## src/rtl/cmd_rx_pkg.sv

```systemverilog
// Shared types and widths for the command receiver slice.
package cmd_rx_pkg;

   localparam int unsigned CMD_W    = 16;
   localparam int unsigned BYTE_W   = 8;
   // UART bit period in clk cycles
   localparam int unsigned BAUD_CYC = 16;

   typedef enum logic {RX_HIGH, RX_LOW} rx_state_t;
   typedef enum logic {TX_IDLE, TX_SEND} tx_state_t;

endpackage

```

## src/rtl/cmd_rx_wrapper_uart.sv

```systemverilog
// 8N1 UART transceiver: level rdy cleared by clr_rdy, one-clk tx_done at end of stop bit.
module cmd_rx_wrapper_uart
   import cmd_rx_pkg::*;
#(
   parameter int unsigned BAUD = BAUD_CYC
) (
   input  logic              clk,
   input  logic              rst_n,
   input  logic              trmt,
   input  logic [BYTE_W-1:0] tx_data,
   output logic              tx_done,
   output logic              TX,
   input  logic              RX,
   output logic              rdy,
   output logic [BYTE_W-1:0] rx_data,
   input  logic              clr_rdy
);

   localparam int unsigned CNT_W = $clog2(BAUD);

   logic             rx_ff1, rx_s;
   logic             rx_act;
   logic [CNT_W-1:0] rx_bcnt;
   logic [3:0]       rx_bits;
   logic             tx_act;
   logic [CNT_W-1:0] tx_bcnt;
   logic [3:0]       tx_bits;
   logic [9:0]       tx_shift;

   // Receiver: sync RX, sample each bit at its middle
   always_ff @(posedge clk or negedge rst_n) begin
      if (!rst_n) begin
         rx_ff1  <= 1'b1;
         rx_s    <= 1'b1;
         rx_act  <= 1'b0;
         rx_bcnt <= '0;
         rx_bits <= '0;
         rx_data <= '0;
         rdy     <= 1'b0;
      end else begin
         rx_ff1 <= RX;
         rx_s   <= rx_ff1;
         if (clr_rdy)
            rdy <= 1'b0;
         if (!rx_act) begin
            if (!rx_s) begin
               rx_act  <= 1'b1;
               rx_bcnt <= CNT_W'(BAUD / 2 - 1);
               rx_bits <= '0;
            end
         end else if (rx_bcnt != '0) begin
            rx_bcnt <= rx_bcnt - CNT_W'(1);
         end else begin
            rx_bcnt <= CNT_W'(BAUD - 1);
            rx_bits <= rx_bits + 4'd1;
            if (rx_bits == 4'd0) begin
               if (rx_s)
                  rx_act <= 1'b0;
            end else if (rx_bits == 4'd9) begin
               rx_act <= 1'b0;
               rdy    <= 1'b1;
            end else begin
               rx_data <= {rx_s, rx_data[BYTE_W-1:1]};
            end
         end
      end
   end

   // Transmitter: start, 8 data LSB first, stop; idle line held by all-ones shifter
   always_ff @(posedge clk or negedge rst_n) begin
      if (!rst_n) begin
         tx_act   <= 1'b0;
         tx_bcnt  <= '0;
         tx_bits  <= '0;
         tx_shift <= '1;
         tx_done  <= 1'b0;
      end else begin
         tx_done <= 1'b0;
         if (!tx_act) begin
            if (trmt) begin
               tx_act   <= 1'b1;
               tx_shift <= {1'b1, tx_data, 1'b0};
               tx_bcnt  <= CNT_W'(BAUD - 1);
               tx_bits  <= '0;
            end
         end else if (tx_bcnt != '0) begin
            tx_bcnt <= tx_bcnt - CNT_W'(1);
         end else begin
            tx_bcnt  <= CNT_W'(BAUD - 1);
            tx_shift <= {1'b1, tx_shift[9:1]};
            if (tx_bits == 4'd9) begin
               tx_act  <= 1'b0;
               tx_done <= 1'b1;
            end else begin
               tx_bits <= tx_bits + 4'd1;
            end
         end
      end
   end

   assign TX = tx_shift[0];

endmodule

```

## src/rtl/cmd_rx_wrapper.sv

```systemverilog
// Slave command receiver: assembles two UART bytes into a 16-bit command, sends 1-byte responses.
// Optional inter-byte timeout enabled by defining CMD_RX_TIMEOUT_EN.
module cmd_rx_wrapper
   import cmd_rx_pkg::*;
#(
   parameter int unsigned TO_CYC = 100000,
   parameter int unsigned TO_W   = 17
) (
   input  logic              clk,
   input  logic              rst_n,
   input  logic              RX,
   output logic              TX,
   output logic [CMD_W-1:0]  cmd,
   output logic              cmd_rdy,
   input  logic              clr_cmd_rdy,
   input  logic [BYTE_W-1:0] resp,
   input  logic              snd_resp,
   output logic              tx_busy,
   output logic              resp_sent,
   output logic              frm_err
);

   if ((64'd1 << TO_W) <= 64'(TO_CYC)) begin : g_bad_to_w
      $error("TO_W too narrow for TO_CYC");
   end

   rx_state_t         rx_state, rx_nxt;
   tx_state_t         tx_state, tx_nxt;
   logic              byte_rdy, clr_rdy_c;
   logic [BYTE_W-1:0] rx_byte, high_byte, resp_q;
   logic              trmt, tx_done;
   logic              ld_high_c, ld_cmd_c, to_exp_c;
   logic              tx_start_c, tx_end_c;

   cmd_rx_wrapper_uart #(.BAUD(BAUD_CYC)) u_uart (
      .clk     (clk),
      .rst_n   (rst_n),
      .trmt    (trmt),
      .tx_data (resp_q),
      .tx_done (tx_done),
      .TX      (TX),
      .RX      (RX),
      .rdy     (byte_rdy),
      .rx_data (rx_byte),
      .clr_rdy (clr_rdy_c)
   );

`ifdef CMD_RX_TIMEOUT_EN
   logic [TO_W-1:0] to_cnt;

   // Byte arrival in the expiry cycle wins over the timeout
   assign to_exp_c = (rx_state == RX_LOW) && !byte_rdy && (to_cnt == TO_W'(TO_CYC - 1));

   always_ff @(posedge clk or negedge rst_n) begin
      if (!rst_n)
         to_cnt <= '0;
      else if ((rx_state != RX_LOW) || byte_rdy || to_exp_c)
         to_cnt <= '0;
      else
         to_cnt <= to_cnt + TO_W'(1);
   end
`else
   assign to_exp_c = 1'b0;
`endif

   always_ff @(posedge clk or negedge rst_n) begin
      if (!rst_n) rx_state <= RX_HIGH;
      else        rx_state <= rx_nxt;
   end

   always_comb begin
      rx_nxt = rx_state;
      case (rx_state)
         RX_HIGH: if (byte_rdy)             rx_nxt = RX_LOW;
         RX_LOW : if (byte_rdy || to_exp_c) rx_nxt = RX_HIGH;
         default:                           rx_nxt = RX_HIGH;
      endcase
   end

   always_comb begin
      clr_rdy_c = byte_rdy;
      ld_high_c = 1'b0;
      ld_cmd_c  = 1'b0;
      case (rx_state)
         RX_HIGH: ld_high_c = byte_rdy;
         RX_LOW : ld_cmd_c  = byte_rdy;
         default: ;
      endcase
   end

   // Command datapath: completion sets cmd_rdy and beats a same-cycle acknowledge
   always_ff @(posedge clk or negedge rst_n) begin
      if (!rst_n) begin
         high_byte <= '0;
         cmd       <= '0;
         cmd_rdy   <= 1'b0;
         frm_err   <= 1'b0;
      end else begin
         frm_err <= to_exp_c;
         if (ld_high_c)
            high_byte <= rx_byte;
         else if (to_exp_c)
            high_byte <= '0;
         if (ld_cmd_c)
            cmd <= {high_byte, rx_byte};
         if (ld_cmd_c)
            cmd_rdy <= 1'b1;
         else if (ld_high_c || clr_cmd_rdy)
            cmd_rdy <= 1'b0;
      end
   end

   always_ff @(posedge clk or negedge rst_n) begin
      if (!rst_n) tx_state <= TX_IDLE;
      else        tx_state <= tx_nxt;
   end

   always_comb begin
      tx_nxt = tx_state;
      case (tx_state)
         TX_IDLE: if (snd_resp) tx_nxt = TX_SEND;
         TX_SEND: if (tx_done)  tx_nxt = TX_IDLE;
         default:               tx_nxt = TX_IDLE;
      endcase
   end

   always_comb begin
      tx_start_c = 1'b0;
      tx_end_c   = 1'b0;
      case (tx_state)
         TX_IDLE: tx_start_c = snd_resp;
         TX_SEND: tx_end_c   = tx_done;
         default: ;
      endcase
   end

   // Response datapath: strobes while busy are dropped, latched byte untouched
   always_ff @(posedge clk or negedge rst_n) begin
      if (!rst_n) begin
         resp_q    <= '0;
         trmt      <= 1'b0;
         tx_busy   <= 1'b0;
         resp_sent <= 1'b0;
      end else begin
         trmt      <= tx_start_c;
         resp_sent <= tx_end_c;
         if (tx_start_c) begin
            resp_q  <= resp;
            tx_busy <= 1'b1;
         end else if (tx_end_c) begin
            tx_busy <= 1'b0;
         end
      end
   end

endmodule

```

## config.mk

```make
export PLATFORM = asap7
export DESIGN_NAME = cmd_rx_wrapper
export DESIGN_NICKNAME = d
export VERILOG_FILES = /design/src/rtl/cmd_rx_pkg.sv /design/src/rtl/cmd_rx_wrapper_uart.sv /design/src/rtl/cmd_rx_wrapper.sv
export SDC_FILE = /design/constraint.sdc
export NUM_CORES = 1
export LEC_CHECK = 0
export BUFFER_PORTS_ARGS = -buffer_cell BUFx2_ASAP7_75t_R
export CAP_MARGIN = 20
export CORE_UTILIZATION = 50
export CORNER = BC
export DETAILED_ROUTE_END_ITERATION = 7
export PLACE_DENSITY = 0.71
export SETUP_SLACK_MARGIN = 40.0
export SYNTH_ARGS = -nofsm -noshare
export SYNTH_HDL_FRONTEND = slang
export SYNTH_SLANG_ARGS = --single-unit
```

## constraint.sdc

```tcl
# times in ps, capacitances in fF
create_clock -name clk -period 180 [get_ports clk]
set_input_delay 27 -clock clk [delete_from_list [all_inputs] [get_ports clk]]
set_output_delay 27 -clock clk [all_outputs]
set_load 1 [all_outputs]
```

==> metrics, run 1 <==
status=finished, final reports clean; TritonCTS buffer count=9; DRC violation count after routing=0; Chip Height=12.1 um; worst ir drop on vdd=0.00879 V; ys flop type=DFFASRHQNx1_ASAP7_75t_R; hold path startpoint=resp[4]; simple logic cell fraction of the synthesized area=~15%; unrepaired setup endpoints after global routing=true; mean area per synthesized cell=between 0.15 and 0.2 sq um; combined global-route utilization of all metal layers=under 10%; clock share of power=19.7%; number of synthesized register bits=77; final-report setup violation count=0; worst skew pair latency=46 ps; first-pass GRT wire length=around 1500 um; number of inserted diodes=0; clock-pin slew of the registers on the worst-case setup and hold paths=~24 ps; switching power=0.000690 W; dpl cell area=60.4 sq um; portion of total power attributed to combinational logic=between 30% and 40%; routed wire length=938 um; Clock Skew=3.71 ps; XOR/XNOR share of the synthesized area=1.87%; nature of the critical path startpoint=flip-flop; Critical Path Source=u_uart.tx_bcnt[2]; library cell occupying the most area in the post-synthesis netlist=DFFASRHQNx1_ASAP7_75t_R; cell with the most instances after synthesis=DFFASRHQNx1_ASAP7_75t_R; pins over their slew limit=0; starting density of the core=50.9%; ratio of final minimum period to clock period=87.3%; final critical-path required period=157 ps; GPL Wtd Cong=0.524; overall die area=147 sq um; DR WL/cell=1.57 um; Via density=6.07; fraction of power consumed by sequential logic=44.8%; final design utilization=68.7%; total power of the final layout=0.00200 W; H-Tree Level Count=3; startpoint of the most critical register-to-register path=u_uart.tx_bcnt[2]; kind of end point of the critical path=flip-flop; total negative slack=0 ps; CTS Sinks=77; DR WL M4=approximately 80 um; share of the synthesized area in compound gates (AO/OA/AOI/OAI)=19.0%; detailed router's first-iteration violation count=99; leakage=about 40 nW; Ports=34; combined area of all synthesized cells=51.4 sq um; Net Sw Frac=34.5%; portion of the post-synthesis area used by sequential elements=56.8%; number of buffers between clock root and the deepest sink=2; I/O Buffers=32; number of placement rows=37; largest net degree at the start of global routing=30; achievable frequency=6360 MHz; number of hold-slack violations in the final timing report=0; sequential cell area=~30 sq um; Clk Tree Root Cell=BUFx2_ASAP7_75t_R; total core area=about 100 sq um; Async S/R FF share, synth=100%; DP Cell Count=513; number of optimization iterations in the first detailed-route pass=3; Distinct cells, synth=33; combinational family with the most area after synthesis=compound AO/OA/AOI/OAI gates; final standard cell area without fillers=69.3 sq um; via count=3622; area share of the leading cell type in the synthesized netlist=56.8%; M2 routed wirelength after detailed routing=359 um; maximum fanout encountered on the critical timing path=4; P_int=0.00131 W; final cell count without fillers=~600; nets@finish=532; count of yosys warnings during synthesis=1; max-cap violations=0; multi-input gate area in the final layout=just over 20 sq um; arrival time reported for the critical path endpoint=191 ps; Congestion Overflow GR=0; share of post-route cells with drive strength above 1=40.2%; transition time of the tightest slew-check pin=63.5 ps; post-synthesis instance total=327; Crit path required time=214 ps; most area-consuming cells after synthesis=DFFASRHQNx1_ASAP7_75t_R, NAND2x1_ASAP7_75t_R, AO21x1_ASAP7_75t_R; Worst Setup Path Type=reg -> reg; ranking of synthesized cells by instance count=DFFASRHQNx1_ASAP7_75t_R, INVx1_ASAP7_75t_R, NAND2x1_ASAP7_75t_R, AO21x1_ASAP7_75t_R, OA21x2_ASAP7_75t_R; M3 wire len=473 um; floorplan die width=approximately 12 um; Hold Path Class=in -> reg; Antenna Violating Nets Remaining=0; total power divided by cell area=28900 mW/mm^2; uppermost routed layer=M5; post-synthesis adder-cell area fraction=0%; detailed placement HPWL=~600 um; clock tree from TritonCTS=built; signed area change from the synthesized netlist to the final layout=34.8%; worst slew slack as a fraction of its limit=around four fifths; total of fill cells in the finished design=509; vias in the first global route=3331
==> final timing paths <==
path	endpoint	slack (ps)	cells after the start
setup reg to reg	u_uart.tx_bits[1]	23	4
min in group asynchronous	u_uart.tx_bits[0]	5	3
setup / recovery	u_uart.tx_bits[1]	23	4
hold / removal	resp_q[4]	5	3
max in group asynchronous	u_uart.tx_shift[0]	139	3
hold reg to reg	u_uart.rx_s	32	1
==> placed cells by master (no fill, tap or decap), drive strengths merged, types with 11 or more instances in the layout <==
cell       synthesis  layout
BUF               14     132
DFFASRHQN         77      77
TIEHI              1      77
INV               52      52
NAND2             35      35
AO21              28      28
OA21              23      24
AOI21             17      17
NOR2              17      17
AND3              11      11
AND2              11      11
==> power by group through the flow <==
stage	Sequential, W	Combinational [W]	Clock [W]
6_report	0.000895	0.000711	0.000393
5_1_grt	0.000905	0.000745	0.000419
4_1_cts	0.000882	0.000678	0.000397
3_5_place_dp	0.000916	0.000581	0
3_3_place_gp	0.000915	0.000571	0
2_1_floorplan	0.000904	0.000493	0
==> metal layers <==
metal,up-vias,global-route usage [%]
M3,179,15.3
M7,-,0
M1,1373,-
M2,2045,18.7
M4,25,2.42
M5,0,2.95
M6,0,0
==> cells by family (layout without fill, tap and decap cells) <==
family,Yosys count,count (layout)
buffers and inverters,66,184
flip-flops,77,77
AND/OR/NAND/NOR,85,85
XOR/XNOR,6,6
other,2,78
AO/OA/AOI/OAI,91,93
==> through the flow <==
step / setup slack, ps / hold slack [ps]
finish: 22.8 / 4.76
detailed placement: 20.1 / 28.5
global placement: 22.1 / 28.2
global route: 20.0 / 0.0448
floorplan: 12.9 / 1.21
CTS: 21.3 / 0.148
==> timing repair <==
action / in CTS / in global routing
endpoints found under the hold margin: 24 / 6
gates cloned: 5 / 1
hold buffers: 16 / 6
setup endpoints to repair: 55 / 66
gates resized for setup: 31 / 20
pin swaps: 22 / 9
setup buffers: 28 / 13
==> flip-flops by register name, indices dropped and copies added, names as in the netlist, 4 cells and up <==
register and cells:
cmd 16, high_byte 8, u_uart.rx_data 8, u_uart.rx_bits 4, resp_q 8, u_uart.tx_shift 9, u_uart.rx_bcnt 4, u_uart.tx_bits 4
u_uart.tx_bcnt 4
==> area by class of cell <==
class | instances | area share, %
clock buffers | 15 | 2.19
tie cells | 78 | 4.93
flip-flops and latches | 77 | 42.1
multi-input cells | 184 | 29.1
inverters | 52 | 3.43
well taps | 74 | 3.12
repair buffers | 117 | 15.1
==> worst max-delay path, stage by stage, from the launching register on <==
cell and delay [ps]:
DFFASRHQNx1_ASAP7_75t_R 51, AND4x2_ASAP7_75t_R 33, OA21x2_ASAP7_75t_R 22, AND5x1_ASAP7_75t_R 26, AO21x2_ASAP7_75t_R 13
Power figures use the tool's default switching activity.
==> run 2: changes to the inputs <==
--- a/config.mk
+++ b/config.mk
@@ -10,8 +10,10 @@
 export CORE_UTILIZATION = 50
 export CORNER = BC
 export DETAILED_ROUTE_END_ITERATION = 7
-export PLACE_DENSITY = 0.71
+export PLACE_DENSITY = 0.7
 export SETUP_SLACK_MARGIN = 40.0
 export SYNTH_ARGS = -nofsm -noshare
 export SYNTH_HDL_FRONTEND = slang
+export SYNTH_HIERARCHICAL = 1
+export SYNTH_MINIMUM_KEEP_SIZE = 0
 export SYNTH_SLANG_ARGS = --single-unit
==> metrics, run 2 <==
status=finished, final reports clean; Clock Skew=4.60 ps (+0.897 ps); leakage=37.9 nW (-3.0%); max-cap violations=0 (unchanged); ratio of final minimum period to clock period=89.9% (+2.5 points); Net Sw Frac=33.0% (-1.5 points); share of post-route cells with drive strength above 1=35.9% (-4.3 points); worst skew pair latency=48 ps (about the same); clock share of power=29.3% (+9.6 points); total negative slack=0 ps (unchanged); starting density of the core=51.7% (+0.73 points); Largest register FFs=16 (unchanged); floorplan die width=12.3 um (+1.3%); XOR/XNOR share of the synthesized area=1.21% (-0.66 points); Clk Tree Root Cell=BUFx2_ASAP7_75t_R; clock tree from TritonCTS=built; routed wire length=907 um (-3.3%); transition time of the tightest slew-check pin=94.1 ps (+30.6 ps); cell with the most instances after synthesis=DFFASRHQNx1_ASAP7_75t_R; detailed placement HPWL=616 um (+3.9%); number of buffers between clock root and the deepest sink=2 (unchanged); combinational family with the most area after synthesis=compound AO/OA/AOI/OAI gates; combined area of all synthesized cells=53.0 sq um (+3.1%); post-synthesis adder-cell area fraction=0% (unchanged); overall die area=151 sq um (+2.6%); count of yosys warnings during synthesis=33 (+32); worst slack on hold paths=2.28 ps (-2.49 ps); CTS Sinks=77 (unchanged); worst slew slack as a fraction of its limit=70.6% (-9.6 points); mean area per synthesized cell=0.152 sq um (-3.2%); post-synthesis instance total=348 (+6.4%); total power divided by cell area=20900 mW/mm^2 (-28%); largest registers ranked by flip-flop count=cmd x16, u_uart/tx_shift x9; instance count along the most critical hold path=4 (+1); via count=3571 (-1.4%); largest net degree at the start of global routing=25 (-17%); first-pass GRT wire length=1500 um (-2.0%); GPL Wtd Cong=0.529 (+0.80%); pins over their slew limit=0 (unchanged); total core area=102 sq um (+1.6%); switching power=0.000471 W (-32%); portion of the post-synthesis area used by sequential elements=55.1% (-1.7 points); nature of the critical path startpoint=flip-flop; arrival time reported for the critical path endpoint=196 ps (+5 ps); worst ir drop on vdd=0.00798 V (-9.2%); fraction of power consumed by sequential logic=39.3% (-5.5 points); number of hold-slack violations in the final timing report=0 (unchanged); maximum fanout encountered on the critical timing path=5 (+1); DR WL/cell=1.52 um (-3.5%); final design utilization=66.5% (-2.1 points); dpl cell area=61.2 sq um (+1.2%); I/O Buffers=32 (unchanged); detailed router's first-iteration violation count=101 (+2.0%); Via density=5.97 (-1.6%); P_int=0.000955 W (-27%); final standard cell area without fillers=68.2 sq um (-1.5%); Async S/R FF share, synth=100% (unchanged); Congestion Overflow GR=0 (unchanged); combined global-route utilization of all metal layers=7.71% (-0.24 points); most area-consuming cells after synthesis=DFFASRHQNx1_ASAP7_75t_R, AO21x1_ASAP7_75t_R, INVx1_ASAP7_75t_R; simple logic cell fraction of the synthesized area=15.4% (about the same); nets@finish=533 (+0.19%); number of placement rows=37 (unchanged); number of synthesized register bits=77 (unchanged); clock-pin slew of the registers on the worst-case setup and hold paths=28 ps (+4 ps); library cell occupying the most area in the post-synthesis netlist=DFFASRHQNx1_ASAP7_75t_R; area share of the leading cell type in the synthesized netlist=55.1% (-1.7 points); final critical-path required period=162 ps (+4.59 ps); Chip Height=12.3 um (+1.3%); signed area change from the synthesized netlist to the final layout=28.8%; ranking of synthesized cells by instance count=DFFASRHQNx1_ASAP7_75t_R, INVx1_ASAP7_75t_R, AO21x1_ASAP7_75t_R, AND3x1_ASAP7_75t_R, NAND2x1_ASAP7_75t_R; Distinct cells, synth=36 (+9.1%); unrepaired setup endpoints after global routing=true; achievable frequency=6180 MHz (-2.8%); portion of total power attributed to combinational logic=31.5% (-4.1 points); ys flop type=DFFASRHQNx1_ASAP7_75t_R; Ports=34 (unchanged); Antenna Violating Nets Remaining=0 (unchanged); Hold Path Class=in -> reg; worst r2r path cells=5 (+1); DRC violation count after routing=0 (unchanged); Worst Setup Path Type=reg -> reg; commonest cells after routing, fill and taps aside=DFFASRHQNx1_ASAP7_75t_R, TIEHIx1_ASAP7_75t_R, BUFx3_ASAP7_75t_R; number of optimization iterations in the first detailed-route pass=3 (unchanged); number of inserted diodes=0 (unchanged); TritonCTS buffer count=9 (unchanged); H-Tree Level Count=3 (unchanged); kind of end point of the critical path=flip-flop; Largest Register=cmd; vias in the first global route=3329 (-0.060%); Crit path required time=214 ps (about the same); share of the synthesized area in compound gates (AO/OA/AOI/OAI)=18.8% (-0.18 points); final-report setup violation count=0 (unchanged)
[run 2: metrics by stage]
step	cells	total power, W	worst slack [ps]
finish	598	0.00143	18.2
global route	598	0.00147	13.9
CTS	589	0.00141	19.1
detailed placement	532	0.000963	14.1
global placement	532	0.000958	16.2
floorplan	423	0.000905	8.73
[run 2: power groups by stage]
stage	sequential, W	combinational [W]	clock [W]
6_report	0.000560	0.000449	0.000417
5_1_grt	0.000563	0.000468	0.000443
4_1_cts	0.000559	0.000433	0.000422
3_5_place_dp	0.000577	0.000386	0
3_3_place_gp	0.000576	0.000382	0
2_1_floorplan	0.000588	0.000317	0
[run 2: critical path: stages (launching register included)]
cell                     delay (ps)
DFFASRHQNx1_ASAP7_75t_R          46
AND3x1_ASAP7_75t_R               25
AND3x4_ASAP7_75t_R               24
BUFx6f_ASAP7_75t_R               15
AND5x2_ASAP7_75t_R               22
AO221x2_ASAP7_75t_R              16
[run 2: layout make-up]
type	count	area, sq um
Fill cell	551	34.3
Sequential cell	77	29.2
Clock inverter	2	0.160
Tie cell	78	3.41
Tap cell	74	2.16
Inverter	63	2.90
Multi-Input combinational cell	187	19.8
Timing Repair Buffer	104	9.10
Clock buffer	13	1.47
[run 2: worst paths after layout]
path	from	end	slack, ps
worst max-delay path	u_uart/rx_bcnt[0]	u_uart/rx_bits[2]	18
worst min-delay path	clr_cmd_rdy	cmd_rdy	2
worst max register to register	u_uart/rx_bcnt[0]	u_uart/rx_bits[2]	18
worst min register to register	u_uart/rx_ff1	u_uart/rx_s	33
max in group asynchronous	rst_n	high_byte[3]	103
min in group asynchronous	rst_n	trmt	13
[run 2: timing repair]
| action | CTS | global route |
|---|---|---|
| endpoints found under the setup margin | 74 | 68 |
| pin swaps | 7 | 14 |
| gates cloned | 2 | 1 |
| hold endpoints to repair | 18 | 4 |
| gates resized for setup | 27 | 10 |
| hold buffers | 12 | 1 |
| setup buffers | 28 | 7 |
[run 2: kinds of logic (layout without fill, tap and decap cells)]
| logic type | after synthesis | in the layout |
|---|---|---|
| other cells | 3 | 78 |
| flops | 77 | 77 |
| buf+inv | 82 | 182 |
| compound gates | 94 | 94 |
| simple gates | 88 | 89 |
| xor+xnor | 4 | 4 |
[run 2: per-layer routing]
metal	track usage [%]	routed length [um]	up-vias
M1	-	-	1399
M2	17.9	354	2002
M3	15.2	463	142
M4	1.97	62	28
M5	2.97	26	0
M6	0	0	0
M7	0	0	-
==> run 3: changes to the inputs <==
--- a/config.mk
+++ b/config.mk
@@ -7,10 +7,10 @@
 export LEC_CHECK = 0
 export BUFFER_PORTS_ARGS = -buffer_cell BUFx2_ASAP7_75t_R
 export CAP_MARGIN = 20
-export CORE_UTILIZATION = 50
+export CORE_UTILIZATION = 40
 export CORNER = BC
 export DETAILED_ROUTE_END_ITERATION = 7
-export PLACE_DENSITY = 0.7
+export REMOVE_ABC_BUFFERS = 1
 export SETUP_SLACK_MARGIN = 40.0
 export SYNTH_ARGS = -nofsm -noshare
 export SYNTH_HDL_FRONTEND = slang
==> metrics, run 3 (synthesis results as in run 2) <==
number of hold-slack violations in the final timing report=0 (unchanged); arrival time reported for the critical path endpoint=192 ps (-4 ps); Chip Height=13.5 um (+9.9%); CP endpoint=u_uart/rx_data[4]; first-pass GRT wire length=1600 um (+6.7%); starting density of the core=40.8% (-11 points); number of inserted diodes=0 (unchanged); worst path cell trace=AND3x1 > AND3x4 > BUFx6f > AO21x1 > OA21x2; total core area=130 sq um (+27%); Critical path buffers and inverters=1 (unchanged); number of buffers between clock root and the deepest sink=2 (unchanged); final-report setup violation count=0 (unchanged); signed area change from the synthesized netlist to the final layout=30.9%; worst slew slack as a fraction of its limit=84.5% (+14 points); final critical-path required period=157 ps (-4.62 ps); Congestion Overflow GR=0 (unchanged); nature of the critical path startpoint=flip-flop; largest net degree at the start of global routing=21 (-16%); clock share of power=28.7% (-0.6 points); transition time of the tightest slew-check pin=49.5 ps (-44.5 ps); commonest cells after routing, fill and taps aside=DFFASRHQNx1_ASAP7_75t_R, TIEHIx1_ASAP7_75t_R, BUFx3_ASAP7_75t_R; TritonCTS buffer count=9 (unchanged); Largest Register=cmd; worst ir drop on vdd=0.00837 V (+4.9%); pins over their slew limit=0 (unchanged); largest delay contributor family on the critical path=simple AND/OR/NAND/NOR gates; Largest register FFs=16 (unchanged); maximum fanout encountered on the critical timing path=9 (+4); slowest CP cell=DFFASRHQNx1_ASAP7_75t_R; DRC violation count after routing=0 (unchanged); startpoint of the most critical register-to-register path=u_uart/rx_bcnt[1]; number of placement rows=42 (+14%); Crit path required time=215 ps (about the same); DP Cell Count=548 (+3.0%); Ports=34 (unchanged); Antenna Violating Nets Remaining=0 (unchanged); Clock Skew=3.29 ps (-1.31 ps); worst skew pair latency=48 ps (about the same); final cell count without fillers=620 (+3.7%); nets@finish=544 (+2.1%); Critical Path Source=u_uart/rx_bcnt[1]; detailed router's first-iteration violation count=51 (-50%); final design utilization=53.4% (-13 points); Clk Tree Root Cell=BUFx4_ASAP7_75t_R; total power divided by cell area=20200 mW/mm^2 (-3.3%); number of optimization iterations in the first detailed-route pass=3 (unchanged); fraction of power consumed by sequential logic=40.0% (+0.7 points); biggest cell delay along the critical path=45 ps (about the same); kind of end point of the critical path=flip-flop; P_int=0.000921 W (-3.6%); Net Sw Frac=34.3% (+1.3 points); clock tree from TritonCTS=built; CTS Sinks=77 (unchanged); portion of total power attributed to combinational logic=31.3% (-0.2 points); routed wire length=962 um (+6.1%); instance count on the critical path=5 (unchanged); Worst Setup Path Type=reg -> reg; minimum setup slack among reg-to-reg paths=23 ps (+5 ps); Hold Path Class=in -> async; unrepaired setup endpoints after global routing=true; GPL Wtd Cong=0.511 (-3.3%); Via density=6.03 (+0.96%); H-Tree Level Count=3 (unchanged); vias in the first global route=3438 (+3.3%); floorplan die width=13.5 um (+9.9%); ratio of final minimum period to clock period=87.3% (-2.6 points); DR WL/cell=1.55 um (+2.3%); largest registers ranked by flip-flop count=cmd x16, u_uart/tx_shift x9; overall die area=182 sq um (+21%); worst r2r path cells=5 (unchanged); I/O Buffers=32 (unchanged); share of post-route cells with drive strength above 1=36.6% (+0.69 points); final standard cell area without fillers=69.3 sq um (+1.7%); combined global-route utilization of all metal layers=6.88% (-0.83 points); worst r2r dst=u_uart/rx_data[4]; dpl cell area=61.5 sq um (+0.62%); clock-pin slew of the registers on the worst-case setup and hold paths=19 ps (-10 ps); achievable frequency=6360 MHz (+2.9%); detailed placement HPWL=619 um (+0.45%); via count=3738 (+4.7%); switching power=0.000482 W (+2.2%); leakage=39.5 nW (+4.1%); status=finished, final reports clean; max-cap violations=0 (unchanged)
==> run 3: cell count changes in the layout (fill, tap and decap cells not counted), moves of 2 or more <==
cell,delta
BUFx6f_ASAP7_75t_R,+2
BUFx4_ASAP7_75t_R,+9
BUFx12_ASAP7_75t_R,-2
BUFx2_ASAP7_75t_R,-7
INVx1_ASAP7_75t_R,+2
BUFx3_ASAP7_75t_R,+6
==> run 3: timing repair <==
action | 4_1_cts | 5_1_grt
endpoints found under the hold margin | 22 | 1
setup endpoints to repair | 63 | 52
cloned | 1 | 2
resized for setup | 36 | 8
setup buffers | 32 | 6
hold buffers | 14 | 1
pin swaps | 13 | 14
==> run 3: worst min-delay path by stage <==
| stage | to | slack [ps] | cells after the start |
|---|---|---|---|
| floorplan | u_uart/rx_ff1 | 1 | 0 |
| global placement | u_uart/rx_ff1 | 28 | 1 |
| detailed placement | u_uart/rx_ff1 | 28 | 1 |
| CTS | resp_q[0] | 0.9 | 3 |
| global route | cmd_rdy | 0.6 | 4 |
| finish | u_uart/rx_ff1 | 3 | 3 |
==> run 3: tightest hold or removal path, cell delays in order <==
cell and delay, ps:
BUFx2_ASAP7_75t_R 10, BUFx2_ASAP7_75t_R 11, BUFx2_ASAP7_75t_R 22
==> run 3: final cells by class <==
| cell class | count | area (sq um) |
|---|---|---|
| fill | 723 | 60.5 |
| tie | 78 | 3.41 |
| multi-input combinational | 189 | 19.7 |
| sequential | 77 | 29.2 |
| tap | 84 | 2.45 |
| inverter | 63 | 2.86 |
| clock inverter | 5 | 0.408 |
| timing repair buffer | 113 | 10.1 |
| clock buffer | 11 | 1.17 |
==> run 3: per-layer routing <==
| layer | global-route usage [%] | wire length, um | part of all wire (%) |
|---|---|---|---|
| M4 | 1.81 | 65 | 6.8 |
| M7 | 0 | 0 | 0 |
| M2 | 16.1 | 396 | 41 |
| M5 | 3.00 | 32 | 3.3 |
| M3 | 13.1 | 467 | 49 |
| M6 | 0 | 0 | 0 |
==> run 3: power groups by stage <==
| stage | registers [W] | clock network (W) | logic (W) |
|---|---|---|---|
| final | 0.000561 | 0.000403 | 0.000439 |
| after global routing | 0.000565 | 0.000429 | 0.000462 |
| after CTS | 0.000561 | 0.000412 | 0.000437 |
| after detailed placement | 0.000575 | 0 | 0.000389 |
| after global placement | 0.000575 | 0 | 0.000387 |
| after floorplan | 0.000595 | 0 | 0.000278 |
==> run 3: per-stage QoR <==
| stage | TNS, ps | setup slack (ps) | power, W | hold WS [ps] |
|---|---|---|---|---|
| floorplan | -892 | -44.2 | 0.000872 | 1.21 |
| global placement | 0 | 10.4 | 0.000962 | 28.2 |
| detailed placement | 0 | 8.47 | 0.000964 | 28.3 |
| CTS | 0 | 23.3 | 0.00141 | 0.856 |
| global route | 0 | 18.5 | 0.00146 | 0.590 |
| finish | 0 | 22.8 | 0.00140 | 3.42 |
